<file path="config.mk">
export PLATFORM = asap7
export DESIGN_NAME = output_display
export DESIGN_NICKNAME = d
export VERILOG_FILES = /design/src/rtl/output_display.sv
export SDC_FILE = /design/constraint.sdc
export NUM_CORES = 1
export LEC_CHECK = 0
export BUFFER_PORTS_ARGS = -buffer_cell BUFx2_ASAP7_75t_R
export CAP_MARGIN = 20
export CORE_ASPECT_RATIO = 2
export CORE_MARGIN = 1.2
export CORE_UTILIZATION = 55
export CORNER = BC
export CTS_CLUSTER_SIZE = 30
export DETAILED_ROUTE_END_ITERATION = 16
export PLACE_DENSITY_LB_ADDON = 0.25
export SYNTH_ARGS = -nofsm -noshare
export SYNTH_HDL_FRONTEND = slang
export SYNTH_SLANG_ARGS = --single-unit
</file>
<file path="constraint.sdc">
# times in ps, capacitances in fF
create_clock -name clk -period 200 [get_ports clk]
set_input_delay 10 -clock clk [delete_from_list [all_inputs] [get_ports clk]]
set_output_delay 10 -clock clk [all_outputs]
set_load 1 [all_outputs]
</file>
<file path="src/rtl/output_display.sv">
`default_nettype none
// ============================================================================
// Module   : output_display
// Purpose  : Output register with sequential binary-to-BCD conversion driving a
//            4-digit multiplexed seven-segment display.
// Revision : 1.0
// ============================================================================
module output_display #(
    parameter int SCAN_DIV       = 1000,
    parameter bit SEG_ACTIVE_LOW = 1'b1
) (
    input  logic       clk,
    input  logic       rst,
    input  logic [7:0] bus,
    input  logic       out_en,
    input  logic       signed_mode,
    output logic [7:0] value,
    output logic       busy,
    output logic [6:0] seg,
    output logic [3:0] an
);

    localparam int PW = (SCAN_DIV > 1) ? $clog2(SCAN_DIV) : 1;
    localparam logic [PW-1:0] C_PRESC_MAX = PW'(SCAN_DIV - 1);

    localparam logic [1:0] S_IDLE = 2'd0;
    localparam logic [1:0] S_CONV = 2'd1;
    localparam logic [1:0] S_DONE = 2'd2;

    localparam logic [3:0] C_BLANK = 4'hA;
    localparam logic [3:0] C_MINUS = 4'hB;

    logic [1:0]    state_q, state_d;
    logic [7:0]    value_q, value_d;
    logic          sign_q, sign_d;
    logic [2:0]    iter_q, iter_d;
    // {hundreds, tens, ones, binary} shifted left once per iteration
    logic [19:0]   dd_q, dd_d;
    logic [15:0]   digits_q, digits_d;
    logic          busy_q;
    logic [PW-1:0] presc_q;
    logic [1:0]    idx_q;

    logic          w_neg;
    logic [7:0]    w_mag;
    logic [19:0]   w_adj;
    logic [3:0]    w_hund, w_tens, w_ones;
    logic [3:0]    w_code;
    logic [6:0]    w_seg;
    logic [3:0]    w_an;

    assign w_neg = signed_mode & bus[7];
    assign w_mag = w_neg ? (~bus + 8'd1) : bus;

    assign w_adj[7:0]   = dd_q[7:0];
    assign w_adj[11:8]  = (dd_q[11:8]  >= 4'd5) ? dd_q[11:8]  + 4'd3 : dd_q[11:8];
    assign w_adj[15:12] = (dd_q[15:12] >= 4'd5) ? dd_q[15:12] + 4'd3 : dd_q[15:12];
    assign w_adj[19:16] = (dd_q[19:16] >= 4'd5) ? dd_q[19:16] + 4'd3 : dd_q[19:16];

    assign w_hund = dd_q[19:16];
    assign w_tens = dd_q[15:12];
    assign w_ones = dd_q[11:8];

    always_comb begin
        state_d  = state_q;
        value_d  = value_q;
        sign_d   = sign_q;
        iter_d   = iter_q;
        dd_d     = dd_q;
        digits_d = digits_q;
        // A load always wins, restarting any conversion already under way
        if (out_en) begin
            value_d = bus;
            sign_d  = w_neg;
            dd_d    = {12'd0, w_mag};
            iter_d  = 3'd0;
            state_d = S_CONV;
        end else begin
            case (state_q)
                S_CONV: begin
                    dd_d   = {w_adj[18:0], 1'b0};
                    iter_d = iter_q + 3'd1;
                    if (iter_q == 3'd7) begin
                        state_d = S_DONE;
                    end
                end
                S_DONE: begin
                    digits_d[15:12] = sign_q ? C_MINUS : C_BLANK;
                    digits_d[11:8]  = (w_hund == 4'd0) ? C_BLANK : w_hund;
                    digits_d[7:4]   = ((w_hund == 4'd0) && (w_tens == 4'd0)) ? C_BLANK : w_tens;
                    digits_d[3:0]   = w_ones;
                    state_d         = S_IDLE;
                end
                default: ;
            endcase
        end
    end

    always_ff @(posedge clk or posedge rst) begin
        if (rst) begin
            state_q  <= S_IDLE;
            value_q  <= 8'd0;
            sign_q   <= 1'b0;
            iter_q   <= 3'd0;
            dd_q     <= 20'd0;
            digits_q <= {C_BLANK, C_BLANK, C_BLANK, 4'd0};
            busy_q   <= 1'b0;
        end else begin
            state_q  <= state_d;
            value_q  <= value_d;
            sign_q   <= sign_d;
            iter_q   <= iter_d;
            dd_q     <= dd_d;
            digits_q <= digits_d;
            busy_q   <= (state_d != S_IDLE);
        end
    end

    always_ff @(posedge clk or posedge rst) begin
        if (rst) begin
            presc_q <= '0;
            idx_q   <= 2'd0;
        end else if (presc_q == C_PRESC_MAX) begin
            presc_q <= '0;
            idx_q   <= idx_q + 2'd1;
        end else begin
            presc_q <= presc_q + 1'b1;
        end
    end

    assign w_code = digits_q[idx_q*4 +: 4];
    assign w_an   = 4'b0001 << idx_q;

    always_comb begin
        case (w_code)
            4'd0:    w_seg = 7'h3F;
            4'd1:    w_seg = 7'h06;
            4'd2:    w_seg = 7'h5B;
            4'd3:    w_seg = 7'h4F;
            4'd4:    w_seg = 7'h66;
            4'd5:    w_seg = 7'h6D;
            4'd6:    w_seg = 7'h7D;
            4'd7:    w_seg = 7'h07;
            4'd8:    w_seg = 7'h7F;
            4'd9:    w_seg = 7'h6F;
            C_MINUS: w_seg = 7'h40;
            default: w_seg = 7'h00;
        endcase
    end

    // Both outputs derive from the same index register, so they switch together
    assign seg   = w_seg ^ {7{SEG_ACTIVE_LOW}};
    assign an    = w_an ^ {4{SEG_ACTIVE_LOW}};
    assign value = value_q;
    assign busy  = busy_q;

endmodule
`default_nettype wire

</file>
==> results of run 1 <==
## cell type report
class                           instances  area (µm²)
Fill cell                             458        24.4
Inverter                               35        1.57
Tap cell                               96        2.80
Timing Repair Buffer                   75        6.04
Multi-Input combinational cell        229        23.3
Clock buffer                           16        1.85
Sequential cell                        60        22.7
Tie cell                               60        2.62
## per-layer routing
layer | global-route usage, % | share of wire [%]
M7 | 0 | 0
M6 | 0 | 0
M5 | 2.46 | 2.6
M4 | 2.70 | 6.5
M3 | 19.3 | 60
M2 | 13.9 | 31
## path summary, 6_finish.rpt
| kind | from | endpoint | slack, ps | cells after the start |
|---|---|---|---|---|
| max | idx_q[1] | seg[3] | -37 | 7 |
| min | bus[6] | value[6] | 5 | 4 |
| max reg2reg | presc_q[2] | idx_q[1] | 10 | 5 |
| min reg2reg | digits_q[5] | digits_q[5] | 39 | 1 |
| max in group asynchronous | rst | dd_q[9] | 131 | 5 |
| min in group asynchronous | rst | dd_q[18] | 7 | 4 |
## power by group through the flow
stage | combinational (µW) | clock [µW] | sequential, µW
2_1_floorplan | 147 | 0 | 376
3_3_place_gp | 177 | 0 | 380
6_report | 195 | 375 | 373
3_5_place_dp | 179 | 0 | 381
5_1_grt | 205 | 395 | 375
4_1_cts | 194 | 378 | 373
## per-stage QoR
stage	hold slack, ps	setup WS, ps
global placement	29.6	11.4
finish	5.39	-37.2
detailed placement	29.9	8.72
floorplan	14.4	14.0
CTS	4.44	-37.9
global route	2.71	-46.3
## cells by family after synthesis
logic type	share of synthesized area, %
compound gates	22.0
flops	46.4
buf+inv	6.04
xor+xnor	4.91
other cells	0.0893
simple gates	20.5
## cell usage in the layout, fill, tap and decap left out, types with 16 or more instances in the layout
cell / n
OA21x2: 23
AO21x1: 33
INVx1: 32
TIEHIx1: 60
BUFx3: 24
NAND2x1: 54
OR3x1: 17
DFFASRHQNx1: 60
BUFx2: 52
OA211x2: 16
## repair_timing
item	in CTS	in global routing
setup buffers	4	0
hold buffers	23	0
gates resized for setup	9	1
hold endpoints to repair	47	0
pin swaps	2	4
endpoints found under the setup margin	7	7
## worst min-delay path, delay by kind of cell
| kind | cells | cell delay, ps |
|---|---|---|
| buffers and inverters | 3 | 37 |
| AO/OA/AOI/OAI | 1 | 15 |
## state kept, by name, indices dropped and copies added (netlist names)
| name | flops |
|---|---|
| value | 8 |
| iter_q | 3 |
| dd_q | 20 |
| digits_q | 13 |
| state_q | 2 |
| presc_q | 10 |
| busy | 1 |
| idx_q | 2 |
| sign_q | 1 |
==> results.yml, run 1 <==
critical_path:
  startpoint_type: "register"
  crit_chain: "BUFx3 -> NAND2x1 -> OA211x2 -> AO21x2 -> OA21x2 -> OR4x1 -> BUFx3"
  cpPeakStageDelay_ps: 49
  end_kind: "output pin"
  cp.required_ps: 190
  crit_family: "compound AO/OA/AOI/OAI gates"
  critPathSlowestCell: "DFFASRHQNx1"
  arrival_ps: 227
  criticalPathCategory: "reg2out"
  path_buf_inv: 2
  crit_top_cell: "BUFx3"
  worstPathMaxFanout: 6
yosys:
  yosysMostFrequentCell: "DFFASRHQNx1"
  yosysUniqueCellTypes: 29
  async_flop_share_pct: 100
  ys.flop_type: "DFFASRHQNx1"
  synth.avg_cell_area_um2: 0.143
  syn_inst: 343
  ys_seq_elements: 60
  synth_top_area_cell: "DFFASRHQNx1"
  synth_warnings: 1
  synth_common_cells: "DFFASRHQNx1, NAND2x1, AO21x1, INVx1, OA21x2"
  ys_seq_area_share_pct: 46.4
  yosys-top-cells-area: "DFFASRHQNx1, NAND2x1, AO21x1, OA21x2, OA211x2"
  synth_top_area_share_pct: 46.4
  synth.cell_area_um2: 49.0
sta:
  period_share_pct: 119
  fin_crit_ps: 237
  tightest_slew_ps: 95.1
  hold_viol_final: 0
  setup_slack_ps: -37.2
  rsz0062_at_grt: "yes"
  fmax_mhz: 4220
  slew_violations: 0
  setup_viol: 7
  finalSetupTns_ps: -211
  skew_ps: 2.55
  slew_headroom_pct: 70.3
pwr:
  comb_power_share_pct: 20.7
  seqPwrFrac_pct: 39.6
  power_frac_clock_pct: 39.8
  p_total_uw: 943
  swShare_pct: 28.4
  p_leak_uw: 0.0326
  ir_worst_vdd_uv: 4230
  p_switching_uw: 268
  p_int_uw: 675
  p_per_area_nw_per_um2: 15500
cts:
  h-tree-depth: 3
  clock_latency_ps: 45
  cts_tree: "built"
  cts.sinks: 60
  cts_buffers: 9
  cts-root-buf: "BUFx4"
  clk_pin_slew_ps: 15
  clock_path_buffers: 2
drt:
  drt_pass1_iterations: 4
  wl_per_cell_um: 1.50
  wl_m3_um: 514
  vias: 3451
  m2_length_um: 262
  m4WireLength_um: 56
  initialDrtViolationCount: 82
  wl_um: 855
  viasPerCell: 6.04
  drtAntennaViolNets: 0
  drc: 0
hold_path:
  hold_path.class: "in2reg"
floorplan:
  fp.coreArea_um2: 85.4
  die-width_um: 9.07
  placementRows: 48
  die_y_um: 15.7
  ioPinCount: 32
  start_util_pct: 57.4
  dieArea_um2: 143
run_status:
  status: "finished, violations left"
  violations: "setup timing"
finish:
  antenna_cells: 0
  fin_util_pct: 71.4
  postLayoutCellArea_um2: 61.0
  layoutNonFillerInstCount: 571
  drive_gt1_share_pct: 36.2
  nets: 482
  area_growth_syn_to_layout_pct: 24.4
flow_run:
  cap_violations: 0
placement:
  portBuffers: 31
  dp_hpwl_um: 647
  placed_cells: 528
  gp_congestion: 0.568
  postPlaceCellArea_um2: 56.9
grt:
  grt_max_degree: 29
  grt_usage_pct: 8.02
  grt_pass1_vias: 3327
  overflow: 0
  grt_first_pass_wirelength_mm: 1.47
No activity file was read; power rests on OpenSTA's default activity.
==> run 2, diff against run 1 <==
Settings changed: CORE_UTILIZATION 55 to 54, SETUP_SLACK_MARGIN from default to 40.0, TNS_END_PERCENT from default to 10.
Clock period 200 ps to 210 ps, I/O delays scaled along.
==> run 2 against run 1 <==
The flow still finishes with violations (setup timing). Clock power grew 1%. Setup slack gained 2.6 ps. Clock skew up 0.15 ps. Sequential power shrank 5%. Register-to-register slack gained 11 ps. Final cell count decreased by 0.35%. Utilization decreased by 1.8 points. Critical path depth did not move. Power down 2.6%. Non-clock buffer count fell by 3. Cell area rose by 0.31%. Flip-flop and latch count unchanged. Critical path type unchanged. Highest routed layer unchanged.
==> results.yml, run 2 (synthesized netlist as in run 1, its figures left out) <==
sta:
  fin_crit_ps: 245
  whs_ps: 4.73
  skew_ps: 2.70
  hold_viol_final: 0
  slew_headroom_pct: 63.5
  setup_slack_ps: -34.6
  slew_violations: 0
  finalSetupTns_ps: -188
  tightest_slew_ps: 117
  setup_viol: 7
  rsz0062_at_grt: "yes"
  period_share_pct: 116
  fmax_mhz: 4090
pwr:
  p_int_uw: 654
  seqPwrFrac_pct: 38.7
  ir_worst_vdd_uv: 4080
  swShare_pct: 28.8
  comb_power_share_pct: 20.0
  p_switching_uw: 265
  power_frac_clock_pct: 41.3
  p_leak_uw: 0.0329
  p_per_area_nw_per_um2: 15000
critical_path:
  startpoint_type: "register"
  path_depth: 7
  crit_chain: "BUFx6f -> NAND2x1 -> OA211x2 -> AO21x2 -> AND3x1 -> OR4x1 -> BUFx3"
  arrival_ps: 234
  end_kind: "output pin"
  cp.required_ps: 200
  path_buf_inv: 2
  critPathSlowestCell: "DFFASRHQNx1"
  worstPathMaxFanout: 6
  r2r_cells: 5
  cpPeakStageDelay_ps: 51
  criticalPathCategory: "reg2out"
  crit_family: "compound AO/OA/AOI/OAI gates"
finish:
  drive_gt1_share_pct: 36.7
  layout_common_cells: "DFFASRHQNx1, TIEHIx1, BUFx2"
  register_area_um2: 22.7
  largest_register: "dd_q"
  reg.largest.list: "dd_q: 20 flops, digits_q: 13 flops, presc_q: 10 flops"
  multiInputGateArea_um2: 23.6
  nFillCells: 472
  antenna_cells: 0
  nets: 479
  largest_register_ffs: 20
  area_growth_syn_to_layout_pct: 24.8
  postLayoutCellArea_um2: 61.2
drt:
  viasPerCell: 6.03
  drtAntennaViolNets: 0
  drc: 0
  drt_pass1_iterations: 4
  initialDrtViolationCount: 80
  wl_um: 894
  wl_per_cell_um: 1.57
  vias: 3432
placement:
  dp_hpwl_um: 648
  place_ws_ps: 10.7
  gp_congestion: 0.556
  postPlaceCellArea_um2: 56.4
  portBuffers: 31
run_status:
  violations: "setup timing"
  status: "finished, violations left"
grt:
  m4_usage_pct: 2.03
  top_usage_layer: "M3"
  grt_pass1_vias: 3445
  grt_use_m3_pct: 20.4
  overflow: 0
  grt_max_degree: 35
  grt_first_pass_wirelength_mm: 1.52
  m2_usage_pct: 13.1
  grt_usage_pct: 7.92
floorplan:
  ioPinCount: 32
  die_y_um: 15.9
  fp.coreArea_um2: 87.9
  placementRows: 49
  die-width_um: 9.14
  start_util_pct: 55.8
  dieArea_um2: 145
cts:
  cts_tree: "built"
  clock_latency_ps: 45
  cts-root-buf: "BUFx4"
  cts_buffers: 9
  cts.sinks: 60
  h-tree-depth: 3
  clk_pin_slew_ps: 16
  clock_path_buffers: 2
hold_path:
  whs_path_depth: 4
  hold_path.class: "in2reg"
flow_run:
  cap_violations: 0
[run 2: per-stage QoR]
step	util [%]	total power (µW)	cells
6_report	69.6	919	569
5_1_grt	69.6	945	569
3_3_place_gp	64.2	530	524
2_1_floorplan	-	498	402
3_5_place_dp	64.2	533	524
4_1_cts	68.9	920	566
[run 2: power by group through the flow]
stage / combinational [µW] / clock, µW / sequential [µW]
finish: 184 / 380 / 355
global route: 193 / 395 / 357
CTS: 182 / 383 / 355
detailed placement: 170 / 0 / 363
global placement: 168 / 0 / 363
floorplan: 140 / 0 / 358
[run 2: final timing paths]
path	startpoint	to	slack, ps
worst max-delay path	idx_q[1]	seg[3]	-35
worst min-delay path	bus[6]	value[6]	5
worst max register to register	presc_q[1]	idx_q[1]	21
worst min register to register	digits_q[5]	digits_q[5]	39
max in group asynchronous	rst	dd_q[10]	135
min in group asynchronous	rst	presc_q[0]	9
[run 2: layout make-up]
cell class | instances | share of cell area (%)
clock inverter | 2 | 0.262
tie | 60 | 4.29
tap | 98 | 4.67
sequential | 60 | 37.2
multi-input combinational | 229 | 38.6
inverter | 35 | 2.60
clock buffer | 13 | 2.93
timing repair buffer | 72 | 9.49
[run 2: tightest hold or removal path: cells and delay by family]
family,cells,cell delay [ps]
AO/OA/AOI/OAI,1,15
buffers and inverters,3,37
[run 2: what timing repair did]
action                                  4_1_cts  5_1_grt
endpoints found under the hold margin        50        1
gates cloned                                  0        1
setup buffers                                 4        1
resized for setup                             6        8
pin swaps                                    16       25
hold buffers                                 23        1
endpoints found under the setup margin       22       23
[run 2: per-layer routing]
layer	vias to the layer above	wire, µm	part of all wire [%]
M3	143	552	62
M6	0	0	0
M4	23	49	5.5
M2	1928	274	31
M1	1338	-	-
M5	0	17	1.9
M7	-	0	0
==> run 3, diff against run 2 <==
--- a/config.mk
+++ b/config.mk
@@ -9,5 +9,4 @@
 export CAP_MARGIN = 20
 export CORE_ASPECT_RATIO = 2
-export CORE_MARGIN = 1.2
 export CORE_UTILIZATION = 54
 export CORNER = BC
==> constraint.sdc (replaced) <==
# times in ps, capacitances in fF
create_clock -name clk -period 210 [get_ports clk]
set_input_delay 10.5 -clock clk [delete_from_list [all_inputs] [get_ports clk]]
set_output_delay 10.5 -clock clk [all_outputs]
set_load 5 [all_outputs]
==> run 3 against run 2 <==
Critical endpoint unchanged. Clock power down 1%. Die area fell by 6.8%. First-iteration DRC count rose by 5.0%. Wire length is 2.6% lower. The run ends with hold timing, setup timing unresolved.
==> results.yml, run 3 (synthesized netlist as in run 1, its figures left out) <==
finish:
  largest_register: "dd_q"
  largest_register_ffs: 20
  layoutNonFillerInstCount: 570
  layout_common_cells: "DFFASRHQNx1, TIEHIx1, NAND2x1"
  drive_gt1_share_pct: 36.9
  reg.largest.list: "dd_q: 20 flops, digits_q: 13 flops, presc_q: 10 flops"
  area_growth_syn_to_layout_pct: 25.2
  antenna_cells: 0
  nets: 479
  nFillCells: 477
critical_path:
  crit_path_start: "idx_q[1]"
  end_kind: "output pin"
  r2r-end: "idx_q[1]"
  worstPathMaxFanout: 6
  startpoint_type: "register"
  arrival_ps: 237
  timing.rr.start: "presc_q[1]"
  cp.required_ps: 200
  r2r_cells: 5
  cp-endpoint: "seg[3]"
  r2r_slack_ps: 20
  criticalPathCategory: "reg2out"
sta:
  tightest_slew_ps: 120
  setup_viol: 7
  whs_ps: -0.306
  hold_viol_final: 3
  skew_ps: 3.60
  period_share_pct: 118
  setup_slack_ps: -37.4
  rsz0062_at_grt: "yes"
  slew_violations: 0
  fmax_mhz: 4040
  fin_crit_ps: 247
  slew_headroom_pct: 62.5
cts:
  clk_pin_slew_ps: 15
  cts.sinks: 60
  cts_buffers: 9
  cts_tree: "built"
  clock_path_buffers: 2
  cts-root-buf: "BUFx4"
  clock_latency_ps: 46
  h-tree-depth: 3
drt:
  m2_length_um: 260
  drt_pass1_iterations: 4
  m4WireLength_um: 52
  top_layer_used: "M5"
  viasPerCell: 6.00
  initialDrtViolationCount: 84
  drtAntennaViolNets: 0
  drc: 0
  vias: 3419
  wl_per_cell_um: 1.53
  wl_m3_um: 536
  wl_um: 871
placement:
  place_ws_ps: 2.63
  portBuffers: 31
  gp_congestion: 0.564
  placed_cells: 526
  dp_hpwl_um: 638
floorplan:
  die_y_um: 15.5
  fp.coreArea_um2: 88.6
  start_util_pct: 55.3
  die-width_um: 8.74
  placementRows: 49
  ioPinCount: 32
  dieArea_um2: 135
hold_path:
  hold_path.class: "in2async"
pwr:
  p_per_area_nw_per_um2: 15300
  swShare_pct: 30.4
  p_int_uw: 654
  power_frac_clock_pct: 40.0
  comb_power_share_pct: 22.1
  p_total_uw: 940
  ir_worst_vdd_uv: 4490
  p_leak_uw: 0.0334
  seqPwrFrac_pct: 37.9
  p_switching_uw: 286
grt:
  grt_first_pass_wirelength_mm: 1.47
  grt_usage_pct: 8.37
  grt_pass1_vias: 3393
  grt_max_degree: 36
  overflow: 0
run_status:
  status: "finished, violations left"
  violations: "hold timing, setup timing"
flow_run:
  cap_violations: 0
[run 3: changes by cell type in the layout (fill, tap and decap cells not counted), sizes merged]
| cell | before | now |
|---|---|---|
| BUF | 85 | 86 |
[run 3: cell type report]
type | instances | area (µm²) | share of cell area, %
clock buffers | 14 | 1.81 | 2.95
clock inverters | 2 | 0.160 | 0.261
inverters | 35 | 1.57 | 2.57
multi-input cells | 229 | 23.6 | 38.5
flip-flops and latches | 60 | 22.7 | 37.1
well taps | 98 | 2.86 | 4.66
tie cells | 60 | 2.62 | 4.28
repair buffers | 72 | 5.98 | 9.74
[run 3: worst min path at each step]
stage                      start    endpoint  slack, ps  cells after the start
after global placement    bus[6]    value[6]         30                      2
after global routing      out_en     dd_q[3]        0.1                      3
after floorplan           bus[0]     dd_q[0]         15                      1
final                        rst  presc_q[0]       -0.3                      3
after CTS                 out_en     dd_q[3]        0.9                      3
after detailed placement  bus[6]    value[6]         30                      2
[run 3: per-stage QoR]
step | cell area, µm² | setup TNS (ps) | util, % | hold WS (ps)
floorplan | 51.6 | 0 | - | 14.9
global placement | 56.6 | 0 | 63.9 | 30.0
detailed placement | 56.6 | 0 | 63.9 | 30.0
CTS | 61.0 | -203 | 68.9 | 0.909
global route | 61.4 | -254 | 69.3 | 0.127
finish | 61.4 | -201 | 69.3 | -0.306
[run 3: routing by layer]
metal	global-route usage (%)	up-vias
M4	2.68	20
M7	0	-
M1	-	1339
M3	20.6	105
M2	14.0	1955
M5	2.82	0
M6	0	0
[run 3: worst max-delay path, stage by stage, from the launching register on]
cell and delay, ps:
DFFASRHQNx1 49, BUFx6f 18, NAND2x1 6, OA211x2 28
AO21x2 24, OA21x2 20, OR4x2 29, BUFx6f 15
[run 3: power by group through the flow]
| stage | clock network, µW | registers, µW | logic [µW] |
|---|---|---|---|
| floorplan | 0 | 358 | 160 |
| global route | 392 | 357 | 217 |
| global placement | 0 | 363 | 187 |
| CTS | 378 | 356 | 205 |
| detailed placement | 0 | 363 | 189 |
| finish | 376 | 356 | 207 |
[run 3: repair_timing]
item                                    in CTS  in global routing
hold endpoints to repair                    51                  0
hold buffers                                22                  0
gates resized for setup                     20                  4
setup buffers                                4                  1
cloned                                       1                  0
pin swaps                                   21                 32
endpoints found under the setup margin      31                 26
